This run uses the IHP SG13G2 PDK with a modified .lib file. The gates' delay, capacitance and power values were changed, so the results differ from those of the original IHP SG13G2. The other PDK files (.lef, .gds, wire RC) are unchanged.

### config.mk
export PLATFORM = ihp-sg13g2
export DESIGN_NAME = serial_add_ctrl
export DESIGN_NICKNAME = d
export VERILOG_FILES = /design/src/rtl/serial_add_ctrl.sv
export SDC_FILE = /design/constraint.sdc
export NUM_CORES = 1
export LEC_CHECK = 0
export BUFFER_PORTS_ARGS = -buffer_cell sg13g2_buf_4
export CORE_UTILIZATION = 30
export DETAILED_ROUTE_END_ITERATION = 10
export GPL_ROUTABILITY_DRIVEN = 0
export LIB_FILES = /design/modified/sg13g2_stdcell_typ_1p20V_25C.lib
export PLACE_DENSITY_LB_ADDON = 0.08
export SLEW_MARGIN = 20
export SYNTH_ARGS = -nofsm -noshare
export SYNTH_HDL_FRONTEND = slang
export SYNTH_SLANG_ARGS = --single-unit
### constraint.sdc
create_clock -name clk -period 0.9 [get_ports clk]
set_input_delay 0.18 -clock clk [delete_from_list [all_inputs] [get_ports clk]]
set_output_delay 0.18 -clock clk [all_outputs]
set_load 0.03 [all_outputs]
### src/rtl/serial_add_ctrl.sv
// serial_add_ctrl: bit-serial add/subtract controller.
//
// Time-shares one full_add cell across a WIDTH-bit operand pair, LSB first,
// one bit per clock. Operands are latched on an accepted start, the running
// carry lives in a flop and the result is assembled in a shift register.
// The visible result (sum/cout/ovf) is committed only on entry to DONE, so
// a partially computed result is never visible.
//
// Ports:
//   clk    rising-edge clock
//   rst    synchronous, active-high reset
//   start  request, accepted in IDLE or DONE only
//   sub    0 = a_in + b_in + cin, 1 = a_in - b_in (cin ignored)
//   a_in   operand A, latched with start
//   b_in   operand B, latched with start
//   cin    carry-in for add, latched with start
//   busy   high while bits are being processed
//   done   one-cycle pulse, result valid
//   sum    result, held until the next operation's done
//   cout   carry out of MSB (for sub: 1 = no borrow)
//   ovf    two's-complement overflow

// One-bit full adder cell shared by the serial datapath.
module full_add (
    input  logic a,
    input  logic b,
    input  logic c1,
    output logic s,
    output logic c2
);

    assign s  = a ^ b ^ c1;
    assign c2 = (a & b) | (c1 & (a ^ b));

endmodule

module serial_add_ctrl #(
    parameter int unsigned WIDTH = 8
) (
    input  logic             clk,
    input  logic             rst,
    input  logic             start,
    input  logic             sub,
    input  logic [WIDTH-1:0] a_in,
    input  logic [WIDTH-1:0] b_in,
    input  logic             cin,
    output logic             busy,
    output logic             done,
    output logic [WIDTH-1:0] sum,
    output logic             cout,
    output logic             ovf
);

    localparam int unsigned CntW = (WIDTH > 1) ? $clog2(WIDTH) : 1;
    localparam logic [CntW-1:0] LastBit = CntW'(WIDTH - 1);

    typedef enum logic [1:0] {
        StIdle,
        StRun,
        StDone
    } state_e;

    state_e            state_q, state_d;
    logic [WIDTH-1:0]  a_sh_q, a_sh_d;
    logic [WIDTH-1:0]  b_sh_q, b_sh_d;
    logic              sub_q, sub_d;
    logic              carry_q, carry_d;
    logic [WIDTH-1:0]  res_q, res_d;
    logic [CntW-1:0]   cnt_q, cnt_d;
    logic              msb_cin_q, msb_cin_d;
    logic [WIDTH-1:0]  sum_q, sum_d;
    logic              cout_q, cout_d;

    logic fa_a, fa_b, fa_c1, fa_s, fa_c2;

    // Subtraction inverts B bit by bit; the +1 comes from the preloaded carry.
    assign fa_a  = a_sh_q[0];
    assign fa_b  = b_sh_q[0] ^ sub_q;
    assign fa_c1 = carry_q;

    full_add u_full_add (
        .a  (fa_a),
        .b  (fa_b),
        .c1 (fa_c1),
        .s  (fa_s),
        .c2 (fa_c2)
    );

    always_comb begin
        state_d   = state_q;
        a_sh_d    = a_sh_q;
        b_sh_d    = b_sh_q;
        sub_d     = sub_q;
        carry_d   = carry_q;
        res_d     = res_q;
        cnt_d     = cnt_q;
        msb_cin_d = msb_cin_q;
        sum_d     = sum_q;
        cout_d    = cout_q;

        case (state_q)
            StIdle, StDone: begin
                state_d = StIdle;
                if (start) begin
                    a_sh_d  = a_in;
                    b_sh_d  = b_in;
                    sub_d   = sub;
                    carry_d = sub ? 1'b1 : cin;
                    cnt_d   = '0;
                    state_d = StRun;
                end
            end
            StRun: begin
                res_d   = {fa_s, res_q[WIDTH-1:1]};
                a_sh_d  = a_sh_q >> 1;
                b_sh_d  = b_sh_q >> 1;
                carry_d = fa_c2;
                cnt_d   = cnt_q + CntW'(1);
                if (cnt_q == LastBit) begin
                    // Commit the finished result in one step.
                    msb_cin_d = fa_c1;
                    cout_d    = fa_c2;
                    sum_d     = {fa_s, res_q[WIDTH-1:1]};
                    cnt_d     = '0;
                    state_d   = StDone;
                end
            end
            default: state_d = StIdle;
        endcase
    end

    always_ff @(posedge clk) begin
        if (rst) begin
            state_q   <= StIdle;
            a_sh_q    <= '0;
            b_sh_q    <= '0;
            sub_q     <= 1'b0;
            carry_q   <= 1'b0;
            res_q     <= '0;
            cnt_q     <= '0;
            msb_cin_q <= 1'b0;
            sum_q     <= '0;
            cout_q    <= 1'b0;
        end else begin
            state_q   <= state_d;
            a_sh_q    <= a_sh_d;
            b_sh_q    <= b_sh_d;
            sub_q     <= sub_d;
            carry_q   <= carry_d;
            res_q     <= res_d;
            cnt_q     <= cnt_d;
            msb_cin_q <= msb_cin_d;
            sum_q     <= sum_d;
            cout_q    <= cout_d;
        end
    end

    // All outputs are decodes of flops only; no input-to-output path.
    assign busy = (state_q == StRun);
    assign done = (state_q == StDone);
    assign sum  = sum_q;
    assign cout = cout_q;
    assign ovf  = msb_cin_q ^ cout_q;

endmodule

### ihp-sg13g2_excerpts/config.mk
# Some lines of ihp-sg13g2/config.mk
# The design's config.mk overrides what is set with ?=.
export DONT_USE_CELLS += \
sg13g2_lgcp_1 \
sg13g2_sighold \
sg13g2_slgcp_1 \
sg13g2_dfrbp_2
export CORE_MARGIN ?= 17.5
export PLACE_DENSITY ?= 0.65
export MIN_ROUTING_LAYER    ?= Metal2
export MAX_ROUTING_LAYER    ?= Metal5
### ihp-sg13g2_excerpts/tech.lef
# Some lines of ihp-sg13g2/lef/sg13g2_tech.lef
LAYER Metal1
  TYPE ROUTING ;
  DIRECTION HORIZONTAL ;
  PITCH 0.42 ;
  WIDTH 0.16 ;
END Metal1
LAYER Metal2
  TYPE ROUTING ;
  DIRECTION VERTICAL ;
  PITCH 0.48 ;
  WIDTH 0.20 ;
END Metal2
LAYER Metal3
  TYPE ROUTING ;
  DIRECTION HORIZONTAL ;
  PITCH 0.42 ;
  WIDTH 0.20 ;
END Metal3
LAYER Metal4
  TYPE ROUTING ;
  DIRECTION VERTICAL ;
  PITCH 0.48 ;
  WIDTH 0.20 ;
END Metal4
LAYER Metal5
  TYPE ROUTING ;
  DIRECTION HORIZONTAL ;
  PITCH 0.42 ;
  WIDTH 0.20 ;
END Metal5
# Some lines of ihp-sg13g2/lef/sg13g2_stdcell.lef
SITE CoreSite
  CLASS CORE ;
  SIZE 0.48 BY 3.78 ;
END CoreSite
### ihp-sg13g2_excerpts/setRC.tcl
# Some lines of ihp-sg13g2/setRC.tcl
# kohm/um and pF/um, for estimates until the routed wires are extracted.
set_layer_rc -layer Metal2 -resistance 2.53519E-03 -capacitance 1.69121E-04
set_layer_rc -layer Metal3 -resistance 1.54329E-03 -capacitance 1.82832E-04
set_layer_rc -layer Metal4 -resistance 6.31424E-04 -capacitance 1.66454E-04
set_layer_rc -layer Metal5 -resistance 6.84051E-04 -capacitance 8.57431E-05
set_wire_rc -signal -resistance 2.07259E-03 -capacitance 1.73072E-04
set_wire_rc -clock -resistance 2.48603E-03 -capacitance 1.44812E-04
### ihp-sg13g2_excerpts/modified/cells.lib
/* modified .lib: these are not the original PDK's values */
/* Excerpt of the modified library that the flow read. Cells: for some kinds of gate, the type with
   the most instances after synthesis of run 1. It also covers part of the worst setup path after
   layout of run 1. Delay tables are given for some arcs of that path, cut to the rows and columns
   near its slews and loads. The other tables are samples, cut to their first index points.
   Everything else is left out. */
/* /design/modified/sg13g2_stdcell_typ_1p20V_25C.lib (modified) */
library (sg13g2_stdcell_typ_1p20V_25C) {
  delay_model : table_lookup;
  capacitive_load_unit (1,pf);
  leakage_power_unit : "1pW";
  time_unit : "1ns";
  voltage_unit : "1V";
  nom_voltage : 1.2;
  power_lut_template (POWER_7x7ds1) {
    variable_1 : input_transition_time;
    variable_2 : total_output_net_capacitance;
  }
  lu_table_template (TIMING_DELAY_7x7ds1) {
    variable_1 : input_net_transition;
    variable_2 : total_output_net_capacitance;
  }
  power_lut_template (passive_POWER_7x1ds1) {
    variable_1 : input_transition_time;
  }
  cell (sg13g2_a21oi_1) {
    area : 9.072;
    cell_leakage_power : 138.517;
    pin (Y) {
      direction : "output";
      function : "!((A1*A2)+B1)";
      timing () {
        related_pin : "A1";
        timing_sense : negative_unate;
        timing_type : combinational;
        cell_rise (TIMING_DELAY_7x7ds1) {
          index_1 ("0.0186, 0.0966, 0.174");
          index_2 ("0.001, 0.0234, 0.039");
          values ( \
            "0.0356518, 0.135814, 0.204239", \
            "0.0552123, 0.160483, 0.22923", \
            "0.0659198, 0.181224, 0.250846" \
          );
        }
      }
    }
    pin (A1) {
      direction : "input";
      capacitance : 0.00334545;
      rise_capacitance : 0.00331437;
      fall_capacitance : 0.00337653;
    }
    pin (A2) {
      direction : "input";
      capacitance : 0.00338493;
      rise_capacitance : 0.00343636;
      fall_capacitance : 0.00333351;
    }
    pin (B1) {
      direction : "input";
      capacitance : 0.0031949;
      rise_capacitance : 0.00327317;
      fall_capacitance : 0.00311665;
    }
  }
  cell (sg13g2_buf_1) {
    area : 7.2576;
    cell_leakage_power : 193.055;
    pin (X) {
      direction : "output";
      function : "A";
    }
    pin (A) {
      direction : "input";
      capacitance : 0.00235393;
      rise_capacitance : 0.00238444;
      fall_capacitance : 0.00232341;
    }
  }
  cell (sg13g2_buf_2) {
    area : 9.072;
    pin (X) {
      direction : "output";
      function : "A";
      timing () {
        related_pin : "A";
        timing_sense : positive_unate;
        timing_type : combinational;
        cell_rise (TIMING_DELAY_7x7ds1) {
          index_1 ("0.0186, 0.0966");
          index_2 ("0.001, 0.0468");
          values ( \
            "0.0347623, 0.0782452", \
            "0.0579752, 0.102128" \
          );
        }
      }
    }
    pin (A) {
      direction : "input";
      capacitance : 0.00272403;
      rise_capacitance : 0.00276952;
      fall_capacitance : 0.00267854;
    }
  }
  cell (sg13g2_buf_4) {
    area : 14.5152;
    pin (X) {
      direction : "output";
      function : "A";
      timing () {
        related_pin : "A";
        timing_sense : positive_unate;
        timing_type : combinational;
        cell_rise (TIMING_DELAY_7x7ds1) {
          index_1 ("0.0186, 0.0966");
          index_2 ("0.001, 0.0936, 0.156");
          values ( \
            "0.0439349, 0.0908126, 0.118106", \
            "0.0697884, 0.117399, 0.144551" \
          );
        }
      }
    }
    pin (A) {
      direction : "input";
      capacitance : 0.00385024;
      rise_capacitance : 0.00401357;
      fall_capacitance : 0.00368691;
    }
  }
  cell (sg13g2_dfrbpq_1) {
    area : 48.9888;
    cell_leakage_power : 913.824;
    pin (Q) {
      direction : "output";
      function : "IQ";
    }
    pin (CLK) {
      direction : "input";
      capacitance : 0.00332362;
      rise_capacitance : 0.00356322;
      fall_capacitance : 0.00304408;
      internal_power () {
        rise_power (passive_POWER_7x1ds1) {
          index_1 ("0.0186, 0.0966, 0.174");
          values ( \
            "0.0082851, 0.00799537, 0.00801517" \
          );
        }
      }
    }
    pin (D) {
      direction : "input";
      capacitance : 0.00170354;
      rise_capacitance : 0.00169144;
      fall_capacitance : 0.00171566;
    }
    pin (RESET_B) {
      direction : "input";
      capacitance : 0.00610399;
      rise_capacitance : 0.00611591;
      fall_capacitance : 0.00609406;
    }
    ff (IQ,IQN) {
      clear : "RESET_B'";
      clocked_on : "CLK";
      next_state : "D";
    }
  }
  cell (sg13g2_dfrbpq_2) {
    area : 50.8032;
    pin (Q) {
      direction : "output";
      function : "IQ";
      timing () {
        related_pin : "CLK";
        timing_sense : non_unate;
        timing_type : rising_edge;
        cell_rise (TIMING_DELAY_7x7ds1) {
          index_1 ("0.0186, 0.0966, 0.174");
          index_2 ("0.001, 0.0468");
          values ( \
            "0.130634, 0.186611", \
            "0.159922, 0.215892", \
            "0.179958, 0.235916" \
          );
        }
      }
    }
    pin (CLK) {
      direction : "input";
      capacitance : 0.00333487;
      rise_capacitance : 0.00357488;
      fall_capacitance : 0.00305485;
    }
    pin (D) {
      direction : "input";
      capacitance : 0.00170794;
      rise_capacitance : 0.001696;
      fall_capacitance : 0.00171989;
    }
    pin (RESET_B) {
      direction : "input";
      capacitance : 0.00615686;
      rise_capacitance : 0.0061693;
      fall_capacitance : 0.00614651;
    }
    ff (IQ,IQN) {
      clear : "RESET_B'";
      clocked_on : "CLK";
      next_state : "D";
    }
  }
  cell (sg13g2_inv_1) {
    area : 5.4432;
    cell_leakage_power : 101.435;
    pin (Y) {
      direction : "output";
      function : "!(A)";
    }
    pin (A) {
      direction : "input";
      capacitance : 0.00381371;
      rise_capacitance : 0.00388254;
      fall_capacitance : 0.00374489;
    }
  }
  cell (sg13g2_inv_2) {
    area : 7.2576;
    pin (Y) {
      direction : "output";
      function : "!(A)";
      timing () {
        related_pin : "A";
        timing_sense : negative_unate;
        timing_type : combinational;
        cell_rise (TIMING_DELAY_7x7ds1) {
          index_1 ("0.0186, 0.0966");
          index_2 ("0.001, 0.0468");
          values ( \
            "0.0175242, 0.0826161", \
            "0.0329902, 0.124182" \
          );
        }
      }
    }
    pin (A) {
      direction : "input";
      capacitance : 0.00754759;
      rise_capacitance : 0.00768261;
      fall_capacitance : 0.00741256;
    }
  }
  cell (sg13g2_nand2_1) {
    area : 7.2576;
    cell_leakage_power : 152.742;
    pin (Y) {
      direction : "output";
      function : "!(A*B)";
      internal_power () {
        related_pin : "B";
        rise_power (POWER_7x7ds1) {
          index_1 ("0.0186, 0.0966, 0.174");
          index_2 ("0.001, 0.0234");
          values ( \
            "0.00140025, 0.00150616", \
            "0.00129074, 0.00140844", \
            "0.00137425, 0.00136417" \
          );
        }
      }
    }
    pin (A) {
      direction : "input";
      capacitance : 0.00447319;
      rise_capacitance : 0.00453784;
      fall_capacitance : 0.00440854;
    }
    pin (B) {
      direction : "input";
      capacitance : 0.00461609;
      rise_capacitance : 0.00479885;
      fall_capacitance : 0.00443331;
    }
  }
  cell (sg13g2_nand2b_2) {
    area : 14.5152;
    pin (Y) {
      direction : "output";
      function : "!(!A_N*B)";
      timing () {
        related_pin : "B";
        timing_sense : negative_unate;
        timing_type : combinational;
        cell_fall (TIMING_DELAY_7x7ds1) {
          index_1 ("0.0186, 0.0966");
          index_2 ("0.001, 0.0468");
          values ( \
            "0.0162229, 0.0761666", \
            "0.0286436, 0.100522" \
          );
        }
      }
    }
    pin (A_N) {
      direction : "input";
      capacitance : 0.0034095;
      rise_capacitance : 0.00345974;
      fall_capacitance : 0.00335928;
    }
    pin (B) {
      direction : "input";
      capacitance : 0.00870427;
      rise_capacitance : 0.00884799;
      fall_capacitance : 0.00856056;
    }
  }
  cell (sg13g2_nor2_1) {
    area : 7.2576;
    cell_leakage_power : 149.262;
    pin (Y) {
      direction : "output";
      function : "!(A+B)";
      timing () {
        related_pin : "A";
        timing_sense : negative_unate;
        timing_type : combinational;
        cell_rise (TIMING_DELAY_7x7ds1) {
          index_1 ("0.0186, 0.0966, 0.174");
          index_2 ("0.001, 0.0234, 0.039");
          values ( \
            "0.0411089, 0.169459, 0.257442", \
            "0.0642984, 0.199959, 0.288239", \
            "0.0768986, 0.226572, 0.315977" \
          );
        }
      }
      internal_power () {
        related_pin : "B";
        rise_power (POWER_7x7ds1) {
          index_1 ("0.0186, 0.0966");
          index_2 ("0.001, 0.0234, 0.039");
          values ( \
            "0.00188939, 0.00224278, 0.0022449", \
            "0.00181883, 0.00202853, 0.00205858" \
          );
        }
      }
    }
    pin (A) {
      direction : "input";
      capacitance : 0.00328393;
      rise_capacitance : 0.00325315;
      fall_capacitance : 0.00331471;
    }
    pin (B) {
      direction : "input";
      capacitance : 0.00315258;
      rise_capacitance : 0.00323219;
      fall_capacitance : 0.00307297;
    }
  }
  cell (sg13g2_o21ai_1) {
    area : 9.072;
    cell_leakage_power : 112.71;
    pin (Y) {
      direction : "output";
      function : "!((A1+A2)*B1)";
      timing () {
        related_pin : "A1";
        timing_sense : negative_unate;
        timing_type : combinational;
        cell_rise (TIMING_DELAY_7x7ds1) {
          index_1 ("0.0186, 0.0966");
          index_2 ("0.001, 0.0234, 0.039");
          values ( \
            "0.062831, 0.210209, 0.311125", \
            "0.0896274, 0.24067, 0.341852" \
          );
        }
      }
    }
    pin (A1) {
      direction : "input";
      capacitance : 0.00515847;
      rise_capacitance : 0.0053002;
      fall_capacitance : 0.00501675;
    }
    pin (A2) {
      direction : "input";
      capacitance : 0.00511112;
      rise_capacitance : 0.00539714;
      fall_capacitance : 0.0048251;
    }
    pin (B1) {
      direction : "input";
      capacitance : 0.00491073;
      rise_capacitance : 0.00504842;
      fall_capacitance : 0.00477305;
    }
  }
  cell (sg13g2_or2_1) {
    area : 9.072;
    cell_leakage_power : 111.448;
    pin (X) {
      direction : "output";
      function : "(A+B)";
      timing () {
        related_pin : "A";
        timing_sense : positive_unate;
        timing_type : combinational;
        cell_rise (TIMING_DELAY_7x7ds1) {
          index_1 ("0.0186, 0.0966");
          index_2 ("0.001, 0.0234");
          values ( \
            "0.0484754, 0.105213", \
            "0.0804361, 0.137624" \
          );
        }
      }
    }
    pin (A) {
      direction : "input";
      capacitance : 0.00343156;
      rise_capacitance : 0.00341843;
      fall_capacitance : 0.00344468;
    }
    pin (B) {
      direction : "input";
      capacitance : 0.003193;
      rise_capacitance : 0.00326505;
      fall_capacitance : 0.00312093;
    }
  }
  cell (sg13g2_tiehi) {
    area : 7.2576;
    cell_leakage_power : 77.2279;
    pin (L_HI) {
      direction : "output";
      function : "1";
    }
  }
  cell (sg13g2_xnor2_1) {
    area : 14.5152;
    cell_leakage_power : 356.424;
    pin (Y) {
      direction : "output";
      function : "!(A^B)";
      timing () {
        related_pin : "A";
        timing_sense : non_unate;
        timing_type : combinational;
        cell_rise (TIMING_DELAY_7x7ds1) {
          index_1 ("0.0186, 0.0966, 0.174");
          index_2 ("0.001, 0.0234, 0.039");
          values ( \
            "0.0293739, 0.100664, 0.149227", \
            "0.0442464, 0.118035, 0.166795", \
            "0.0534855, 0.133038, 0.182219" \
          );
        }
      }
    }
    pin (A) {
      direction : "input";
      capacitance : 0.00612775;
      rise_capacitance : 0.00616393;
      fall_capacitance : 0.00609157;
    }
    pin (B) {
      direction : "input";
      capacitance : 0.00554626;
      rise_capacitance : 0.00556947;
      fall_capacitance : 0.00552304;
    }
  }
}
The following results are with the modified .lib, not the original.
Use of the excerpt's cells after synthesis of run 1:

Cells by type
* nor2_1: number 54, area 391.9 um^2
* dfrbpq_1: number 40, area 1959.6 um^2
* nand2_1: number 36, area 261.3 um^2
* a21oi_1: number 21, area 190.5 um^2
* buf_1: number 9, area 65.3 um^2
* xnor2_1: number 3, area 43.5 um^2
* buf_2: number 2, area 18.1 um^2
* or2_1: number 2, area 18.1 um^2
* nand2b_2: number 1, area 14.5 um^2
* o21ai_1: number 1, area 9.1 um^2
* tiehi: number 1, area 7.3 um^2
* inv_1: number 1, area 5.4 um^2
* other types (10): number 29, area 317.4 um^2
* total: number 200, area 3302.1 um^2

Slew, load and delay along the final worst setup path of run 1:

With extracted wires. A load is pins plus wire; the timer also models wire resistance, so a delay can differ from the table's value at that load.

* kind: reg-to-output
* launch clock arrival: 0.1323 ns

Arcs
* dfrbpq_2: timing arc CLK->Q, edge in and out rise->rise, input wire delay 0.0000 ns, slew at the input 0.0258 ns, output load 0.0305 pF, cell delay 0.1692 ns
* nand2b_2: timing arc B->Y, edge in and out rise->fall, input wire delay 0.0003 ns, slew at the input 0.0568 ns, output load 0.0410 pF, cell delay 0.0790 ns
* inv_2: timing arc A->Y, edge in and out fall->rise, input wire delay 0.0010 ns, slew at the input 0.0804 ns, output load 0.0287 pF, cell delay 0.0814 ns
* buf_2: timing arc A->X, edge in and out rise->rise, input wire delay 0.0002 ns, slew at the input 0.0731 ns, output load 0.0404 pF, cell delay 0.0882 ns
* buf_4: timing arc A->X, edge in and out rise->rise, input wire delay 0.0011 ns, slew at the input 0.0569 ns, output load 0.0319 pF, cell delay 0.0722 ns

* data arrival time: 0.6253 ns
* required time: 0.7200 ns
* slack: 0.0947 ns

The following results are with the modified .lib, not the original.
==> results.toml, run 1 <==
[power]
leakagePower_nw = 570
p_sw_share_pct = 21.5
power_density_nw_per_um2 = 712
p_int_mw = 2.37
seqPwrFrac_pct = 64.1
ir_drop_mv = 8.29
p_comb_share_pct = 9.5
pwr-share-clk_pct = 26.4
power.switching_uw = 647

[placement]
numPortBuffers = 32
place_area_um2 = 4100
dp_hpwl_um = 4490

[layout]
multiInputGateArea_um2 = 1250
final-seq-area_um2 = 1960
fin_nets = 309
nFillCells = 709
area.growth.synth_to_final_pct = 28.2
layout-drive-gt1-share_pct = 18.2
diodes = 0
design_area_um2 = 4230

[sta]
worstMarginPinSlew_ns = 0.200
fanout_violations = 0
skew_ns = 0.00311
period_share_pct = 89.5
max_slew_margin_pct = 92.0
layout_min_cycle_time_ns = 0.805
finalSetupTns_ns = 0
final_hold_viol_count = 0
drv_slew = 0
setup_viol = 0
rsz0062_at_grt = "no"
fmax_mhz = 1240

[routing]
dr.pass1.iters = 4
wl_per_cell_um = 20.6
vias = 1442
vias_per_cell = 5.04
drt_iter0_drc = 28
drc = 0
postRouteAntennaNets = 0
metal3WireLength_um = 2790
wl_metal2_um = 3090
wl_um = 5890
wl_metal4_um = 3

[worst_setup_path]
cp-end-kind = "output port"
crit_type = "reg2out"
cpPeakStageDelay_ns = 0.17
cp_num_buf_inv = 3
arrival_ns = 0.63
critical-path-top-delay-family = "buffers and inverters"
startpoint_type = "register"
crit_slowest_cell = "dfrbpq_2"
path_cells = "nand2b_2, inv_2, buf_2, buf_4"
cp_data_required_time_ns = 0.72
path_depth = 4
rr_worst_depth = 5
cp_max_fo = 7
ff2ff_setup_slack_ns = 0.15

[synth]
yosys.area_share.simple_pct = 28.2
ys_ff_latch = 40
synth_common_cells = "nor2_1, dfrbpq_1, nand2_1"
synth.area.top_cells = "dfrbpq_1, nor2_1, nand2_1"
ys_seq_area_share_pct = 59.3
avgSynthCellArea_um2 = 16.5
yosysTopAreaCell = "dfrbpq_1"
synthXorXnorAreaFrac_pct = 2.20
synth_comb_area_leader = "simple AND/OR/NAND/NOR gates"
yosys_warnings = 1
syn_inst = 200
yosysMostFrequentCell = "nor2_1"
synth_top_area_share_pct = 59.3
synth_flop_cell = "dfrbpq_1"
muxShareOfSynthArea_pct = 0
syn-cell-area_um2 = 3300
synth_compound_area_share_pct = 7.36
ys_types = 22

[floorplanning]
num_rows = 27
start_util_pct = 30.9
die-area_um2 = 19600
core-area_um2 = 10700
die_x_um = 140
well_tap_count = 0
dieHeight_um = 140
ios = 33

[global_routing]
grt_pass1_wl_um = 9690
antenna_found_initial = 0
grt.total_usage_pct = 4.57
gr-total-overflow = 0
grt_pass1_vias = 1567
grt_max_degree = 9

[run_status]
status = "finished, final reports clean"

[clock_network]
cts_num_sinks = 40
cts-root-buf = "buf_4"
clk_pin_slew_worst_paths_ns = 0.03
cts_setup_buffers = 0
tritoncts = "done"
cts_max_path_buffers = 2
hold_buffers = 0
cts_made_buffers = 9
htreeDepth = 3
clkLatencyLatePin_ns = 0.13

[min_path]
hold_class = "in2reg"
hold_depth = 2

[job]
drv_cap = 0
## worst reg2reg max path, stage delays in order (launching register included)
cell and delay (ns):
dfrbpq_1 0.18, nand3_1 0.10, nor2_2 0.20, buf_1 0.10, nand2_1 0.04, a21oi_1 0.04
## layout by cell type, fill, tap and decap left out, types with 3 or more instances in the layout
master    count
nand2_1      36
a22oi_1       4
buf_4        41
a21oi_1      21
nor2_1       54
buf_1        12
buf_2         5
xnor2_1       3
dfrbpq_1     39
tiehi        40
nor4_1       14
## what timing repair did
item,in CTS,in global routing
gates cloned,0,0
setup endpoints to repair,1,1
gates resized for setup,1,1
## worst paths after layout
path	startpoint	to
setup reg to reg	cnt_q[0]$_SDFFE_PP0P_	sum[1]$_SDFFE_PP0P_
setup / recovery	state_q[0]$_SDFFE_PP0P_	busy
hold reg to reg	sum[6]$_SDFFE_PP0P_	sum[6]$_SDFFE_PP0P_
hold / removal	rst	sum[6]$_SDFFE_PP0P_
## cell families (layout without fill, tap and decap cells)
| logic type | count (synthesis) | in the layout |
|---|---|---|
| compound gates | 26 | 26 |
| other cells | 1 | 40 |
| xor+xnor | 5 | 5 |
| simple gates | 116 | 116 |
| flops | 40 | 40 |
| buf+inv | 12 | 59 |
## per-layer routing
| layer | GRT usage [%] | vias to the layer above | part of all wire (%) |
|---|---|---|---|
| Metal2 | 10.6 | 613 | 52 |
| Metal3 | 7.95 | 2 | 47 |
| Metal5 | 0 | - | 0 |
| Metal4 | 0 | 0 | 0.051 |
| Metal1 | - | 827 | - |
## registers in the layout, summed over array words and instances (netlist names)
register	count
b_sh_q	8
a_sh_q	8
state_q	2
msb_cin_q	1
cnt_q	3
res_q	7
cout	1
carry_q	1
sum	8
sub_q	1
## through the flow
step | util (%) | cells | hold slack (ns) | setup WS [ns] | power, mW
floorplan | - | 239 | 0.209 | 0.237 | 2.11
global placement | 38.4 | 277 | 0.217 | 0.0973 | 2.23
detailed placement | 38.4 | 277 | 0.220 | 0.0960 | 2.23
CTS | 39.6 | 286 | 0.140 | 0.0359 | 3.06
global route | 39.6 | 286 | 0.137 | 0.0333 | 3.19
finish | 39.6 | 286 | 0.146 | 0.0947 | 3.01
## power groups by stage
stage / clock network, mW / logic [mW] / registers (mW)
global placement: 0 / 0.288 / 1.95
floorplan: 0 / 0.181 / 1.93
detailed placement: 0 / 0.289 / 1.94
finish: 0.795 / 0.287 / 1.93
global route: 0.928 / 0.327 / 1.94
CTS: 0.843 / 0.290 / 1.93
## final cells by class
type / instances / area share [%]
Multi-Input combinational cell: 147 / 29.4
Inverter: 1 / 0.171
Timing Repair Buffer: 49 / 14.1
Clock buffer: 9 / 3.09
Sequential cell: 40 / 46.3
Tie cell: 40 / 6.86
Note: power is estimated with default switching activity, not from simulation.
==> run 2, diff against run 1 <==
--- a/config.mk
+++ b/config.mk
@@ -10,7 +10,8 @@
 export DETAILED_ROUTE_END_ITERATION = 10
 export GPL_ROUTABILITY_DRIVEN = 0
 export LIB_FILES = /design/modified/sg13g2_stdcell_typ_1p20V_25C.lib
-export PLACE_DENSITY_LB_ADDON = 0.08
+export MAX_ROUTING_LAYER = Metal4
+export PLACE_DENSITY = 0.51
 export SLEW_MARGIN = 20
 export SYNTH_ARGS = -nofsm -noshare
 export SYNTH_HDL_FRONTEND = slang
The following results are with the modified .lib, not the original.
==> run 2 against run 1 <==
Against the previous run: wire length fell by 3.2%; sequential power about the same; register-to-register slack about the same; critical path type unchanged; largest power group unchanged.
==> results.toml, run 2 (synthesized netlist as in run 1, its figures left out) <==
[floorplanning]
core-area_um2 = 10700
well_tap_count = 0
start_util_pct = 30.9
ios = 33
die_x_um = 140
dieHeight_um = 140
num_rows = 27
die-area_um2 = 19600

[placement]
numPortBuffers = 32
dp_hpwl_um = 4480
dp_slack_ns = 0.0972

[worst_setup_path]
cp_max_fo = 8
crit_slowest_cell = "dfrbpq_1"
cpPeakStageDelay_ns = 0.18
path_depth = 3
path_cells = "nand2b_2, inv_1, buf_4"
critical-path-top-delay-family = "buffers and inverters"
cp_data_required_time_ns = 0.72
cp-end-kind = "output port"
cp_num_buf_inv = 2
crit_type = "reg2out"
arrival_ns = 0.62
rr_worst_depth = 5
startpoint_type = "register"

[sta]
rsz0062_at_grt = "no"
setup_viol = 0
layout_min_cycle_time_ns = 0.801
finalSetupTns_ns = 0
period_share_pct = 89.0
worstMarginPinSlew_ns = 0.167
fmax_mhz = 1250
fanout_violations = 0
final_hold_viol_count = 0
drv_slew = 0
max_slew_margin_pct = 93.4
skew_ns = 0.00179
finalWorstSetupSlack_ns = 0.0992

[layout]
fin_nets = 310
final_cell_mix = "nor2_1, buf_4, dfrbpq_1, tiehi, nand2_1"
nFillCells = 704
layout-drive-gt1-share_pct = 17.4
diodes = 0
area.growth.synth_to_final_pct = 28.5
mostFrequentLayoutCell = "nor2_1"

[clock_network]
tritoncts = "done"
htreeDepth = 3
clkLatencyLatePin_ns = 0.13
cts_made_buffers = 9
clk_pin_slew_worst_paths_ns = 0.03
hold_buffers = 0
cts-root-buf = "buf_4"
cts_num_sinks = 40
cts_max_path_buffers = 2

[global_routing]
grt_max_degree = 9
grt_pass1_vias = 1598
grt.total_usage_pct = 6.14
grt_pass1_wl_um = 9560
gr-total-overflow = 0
antenna_found_initial = 0

[routing]
postRouteAntennaNets = 0
drt_iter0_drc = 77
metal3WireLength_um = 2520
vias_per_cell = 5.07
vias = 1455
drc = 0
wl_per_cell_um = 19.8
wl_um = 5700
wl_metal2_um = 3100
dr.pass1.iters = 4
wl_metal4_um = 74

[power]
power.switching_uw = 639
p_sw_share_pct = 21.3
seqPwrFrac_pct = 64.2
leakagePower_nw = 571
ir_drop_mv = 4.65
power_density_nw_per_um2 = 709
p_int_mw = 2.37
p_comb_share_pct = 9.5
pwr-share-clk_pct = 26.3

[job]
drv_cap = 0

[min_path]
hold_depth = 3
hold_class = "in2reg"

[run_status]
status = "finished, final reports clean"
## run 2: cell types whose count changed in the layout (fill, tap and decap cells not counted), sizes merged
cell / before / now
buf: 58 / 59
## run 2: final timing paths
kind              slack (ns)               endpoint               startpoint
setup / recovery         0.1                   busy  state_q[0]$_SDFFE_PP0P_
hold / removal          0.16     sub_q$_SDFFE_PP0P_                      sub
setup reg to reg        0.14  cnt_q[1]$_SDFFE_PP0P_  state_q[0]$_SDFFE_PP0P_
hold reg to reg         0.22    sum[1]$_SDFFE_PP0P_      sum[1]$_SDFFE_PP0P_
## run 2: routing by layer
layer	share of wire [%]	global-route usage, %
Metal5	0	-
Metal4	1.3	0
Metal3	44	6.96
Metal2	54	11.2
## run 2: worst reg2reg max path, stage by stage, from the launching register on
cell,delay (ns)
dfrbpq_1,0.18
nand2b_2,0.08
inv_1,0.13
nor2_2,0.12
o21ai_1,0.11
a21oi_1,0.05
## run 2: layout make-up
class | instances | area [µm²] | share of cell area (%)
clock buffers | 9 | 131 | 3.08
inverters | 1 | 5.44 | 0.128
multi-input cells | 147 | 1250 | 29.4
flip-flops and latches | 40 | 1960 | 46.2
tie cells | 40 | 290 | 6.84
repair buffers | 50 | 610 | 14.4
## run 2: repair_timing
action	in CTS	in global routing
setup buffers	0	0
endpoints found under the setup margin	0	1
resized for setup	0	1
## run 2: per-stage QoR
step	std cells	power [mW]	utilization (%)	instance area, µm²	hold slack (ns)
after floorplan	239	2.11	-	3590	0.209
after global placement	278	2.23	38.5	4110	0.216
after detailed placement	278	2.23	38.5	4110	0.221
after CTS	287	3.05	39.7	4240	0.153
after global routing	287	3.17	39.7	4240	0.155
final	287	3.01	39.7	4240	0.160
## run 2: power groups by stage
stage | combinational (mW) | clock, mW | sequential (mW)
detailed placement | 0.290 | 0 | 1.94
global route | 0.333 | 0.906 | 1.93
CTS | 0.291 | 0.828 | 1.93
global placement | 0.288 | 0 | 1.94
floorplan | 0.181 | 0 | 1.93
finish | 0.287 | 0.791 | 1.93
==> run 3, diff against run 2 <==
--- a/config.mk
+++ b/config.mk
@@ -7,6 +7,7 @@
 export LEC_CHECK = 0
 export BUFFER_PORTS_ARGS = -buffer_cell sg13g2_buf_4
 export CORE_UTILIZATION = 30
+export CTS_BUF_LIST = sg13g2_buf_16
 export DETAILED_ROUTE_END_ITERATION = 10
 export GPL_ROUTABILITY_DRIVEN = 0
 export LIB_FILES = /design/modified/sg13g2_stdcell_typ_1p20V_25C.lib
==> constraint.sdc (replaced) <==
create_clock -name clk -period 0.8 [get_ports clk]
set_input_delay 0.16 -clock clk [delete_from_list [all_inputs] [get_ports clk]]
set_output_delay 0.16 -clock clk [all_outputs]
set_load 0.03 [all_outputs]
The following results are with the modified .lib, not the original.
==> run 3 against run 2 <==
Against the previous run: non-clock buffer count increased by 8; via count is 1.0% higher; count of clock-buffer cells in the layout is the same; clock power rose to 2.9 times the previous value; final cell count rose by 2.8%; critical path type unchanged.
==> results.toml, run 3 (synthesized netlist as in run 1, its figures left out) <==
[placement]
place_area_um2 = 4140
dp_slack_ns = 0.0789
numPortBuffers = 32
dp_hpwl_um = 4420
dp.cells = 283

[clock_network]
clk_pin_slew_worst_paths_ns = 0.01
tritoncts = "done"
htreeDepth = 3
cts-root-buf = "buf_16"
clkLatencyLatePin_ns = 0.09
cts_max_path_buffers = 2
cts_made_buffers = 9
cts_num_sinks = 40

[routing]
vias_per_cell = 4.98
wl_um = 5820
dr.pass1.iters = 4
drc = 0
postRouteAntennaNets = 0
wl_per_cell_um = 19.7
drt_iter0_drc = 71
vias = 1470

[global_routing]
gr-total-overflow = 0
antenna_found_initial = 0
top_usage_layer = "Metal2"
grt_max_degree = 9
grt.total_usage_pct = 5.93
grt_pass1_wl_um = 9230
grt_use_metal4_pct = 0
use_metal2_pct = 11.0
grt_pass1_vias = 1517
use_metal3_pct = 6.60

[job]
drv_cap = 0

[worst_setup_path]
cpPeakStageDelay_ns = 0.17
path_depth = 4
cp_data_required_time_ns = 0.64
cp_max_fo = 7
ff2ff_setup_slack_ns = 0.11
path_cells = "nand2b_2, inv_2, buf_4, buf_4"
critical-path-top-delay-family = "buffers and inverters"
cp-end-kind = "output port"
worst_path_most_repeated_cell = "buf_4"
crit_type = "reg2out"
cp_num_buf_inv = 3
arrival_ns = 0.54
startpoint_type = "register"
crit_slowest_cell = "dfrbpq_1"
rr_worst_depth = 6

[sta]
drv_slew = 0
period_share_pct = 87.2
rsz0062_at_grt = "no"
worstMarginPinSlew_ns = 0.149
finalWorstSetupSlack_ns = 0.103
max_slew_margin_pct = 94.1
fanout_violations = 0
layout_min_cycle_time_ns = 0.697
skew_ns = 0.00163
fmax_mhz = 1430
final_hold_viol_count = 0
finalSetupTns_ns = 0
setup_viol = 0

[power]
p_sw_share_pct = 19.4
pwr-share-clk_pct = 47.9
p_int_mw = 3.89
p_comb_share_pct = 6.9
ir_drop_mv = 26.1
power_density_nw_per_um2 = 1050
power.switching_uw = 938
leakagePower_nw = 561
seqPwrFrac_pct = 45.1
finalPower_mw = 4.82

[run_status]
status = "finished, final reports clean"

[floorplanning]
ios = 33
start_util_pct = 30.9
die-area_um2 = 19600
die_x_um = 140
dieHeight_um = 140
num_rows = 27
well_tap_count = 0
core-area_um2 = 10700

[layout]
design_area_um2 = 4580
fin_nets = 318
final_cell_mix = "nor2_1, dfrbpq_1, tiehi"
area.growth.synth_to_final_pct = 38.6
fin_cells = 295
diodes = 0
mostFrequentLayoutCell = "nor2_1"
layout-drive-gt1-share_pct = 16.6

[min_path]
hold_depth = 2
hold_class = "in2reg"
run 3: changes by cell type in the layout (fill, tap and decap cells not counted):
cell	previous run	this run
buf_1	13	23
buf_16	0	9
buf_4	42	33
buf_2	4	2
inv_1	1	0
inv_2	0	1
run 3: timing repair:
item,in CTS,in global routing
endpoints found under the hold margin,0,0
hold buffers,0,0
gates resized for setup,0,1
setup buffers,0,3
setup endpoints to repair,0,2
run 3: layer usage:
layer | part of all wire (%) | wire length (µm)
Metal2 | 57 | 3310
Metal3 | 43 | 2500
Metal4 | 0.086 | 5
Metal5 | 0 | 0
run 3: stage by stage:
step / util [%] / hold slack [ns]
floorplan: - / 0.209
global placement: 38.8 / 0.217
detailed placement: 38.8 / 0.219
CTS: 42.6 / 0.173
global route: 42.8 / 0.179
finish: 42.8 / 0.180
run 3: cell type report:
cell class / instances / area [µm²]
flip-flops and latches: 40 / 1960
fillers: 676 / 6100
clock buffers: 9 / 408
repair buffers: 58 / 664
inverters: 1 / 7.26
multi-input cells: 147 / 1250
tie cells: 40 / 290
run 3: power groups by stage:
stage | sequential, mW | clock, mW | combinational [mW]
5_1_grt | 2.19 | 2.42 | 0.378
3_5_place_dp | 2.19 | 0 | 0.329
3_3_place_gp | 2.19 | 0 | 0.329
4_1_cts | 2.18 | 2.35 | 0.331
6_report | 2.18 | 2.31 | 0.334
2_1_floorplan | 2.17 | 0 | 0.204
run 3: final timing paths:
kind / from / end
max: state_q[0]$_SDFFE_PP0P_ / busy
min: rst / a_sh_q[7]$_SDFFE_PP0P_
max reg2reg: state_q[0]$_SDFFE_PP0P_ / cnt_q[1]$_SDFFE_PP0P_
min reg2reg: res_q[1]$_SDFFE_PP0P_ / sum[0]$_SDFFE_PP0P_
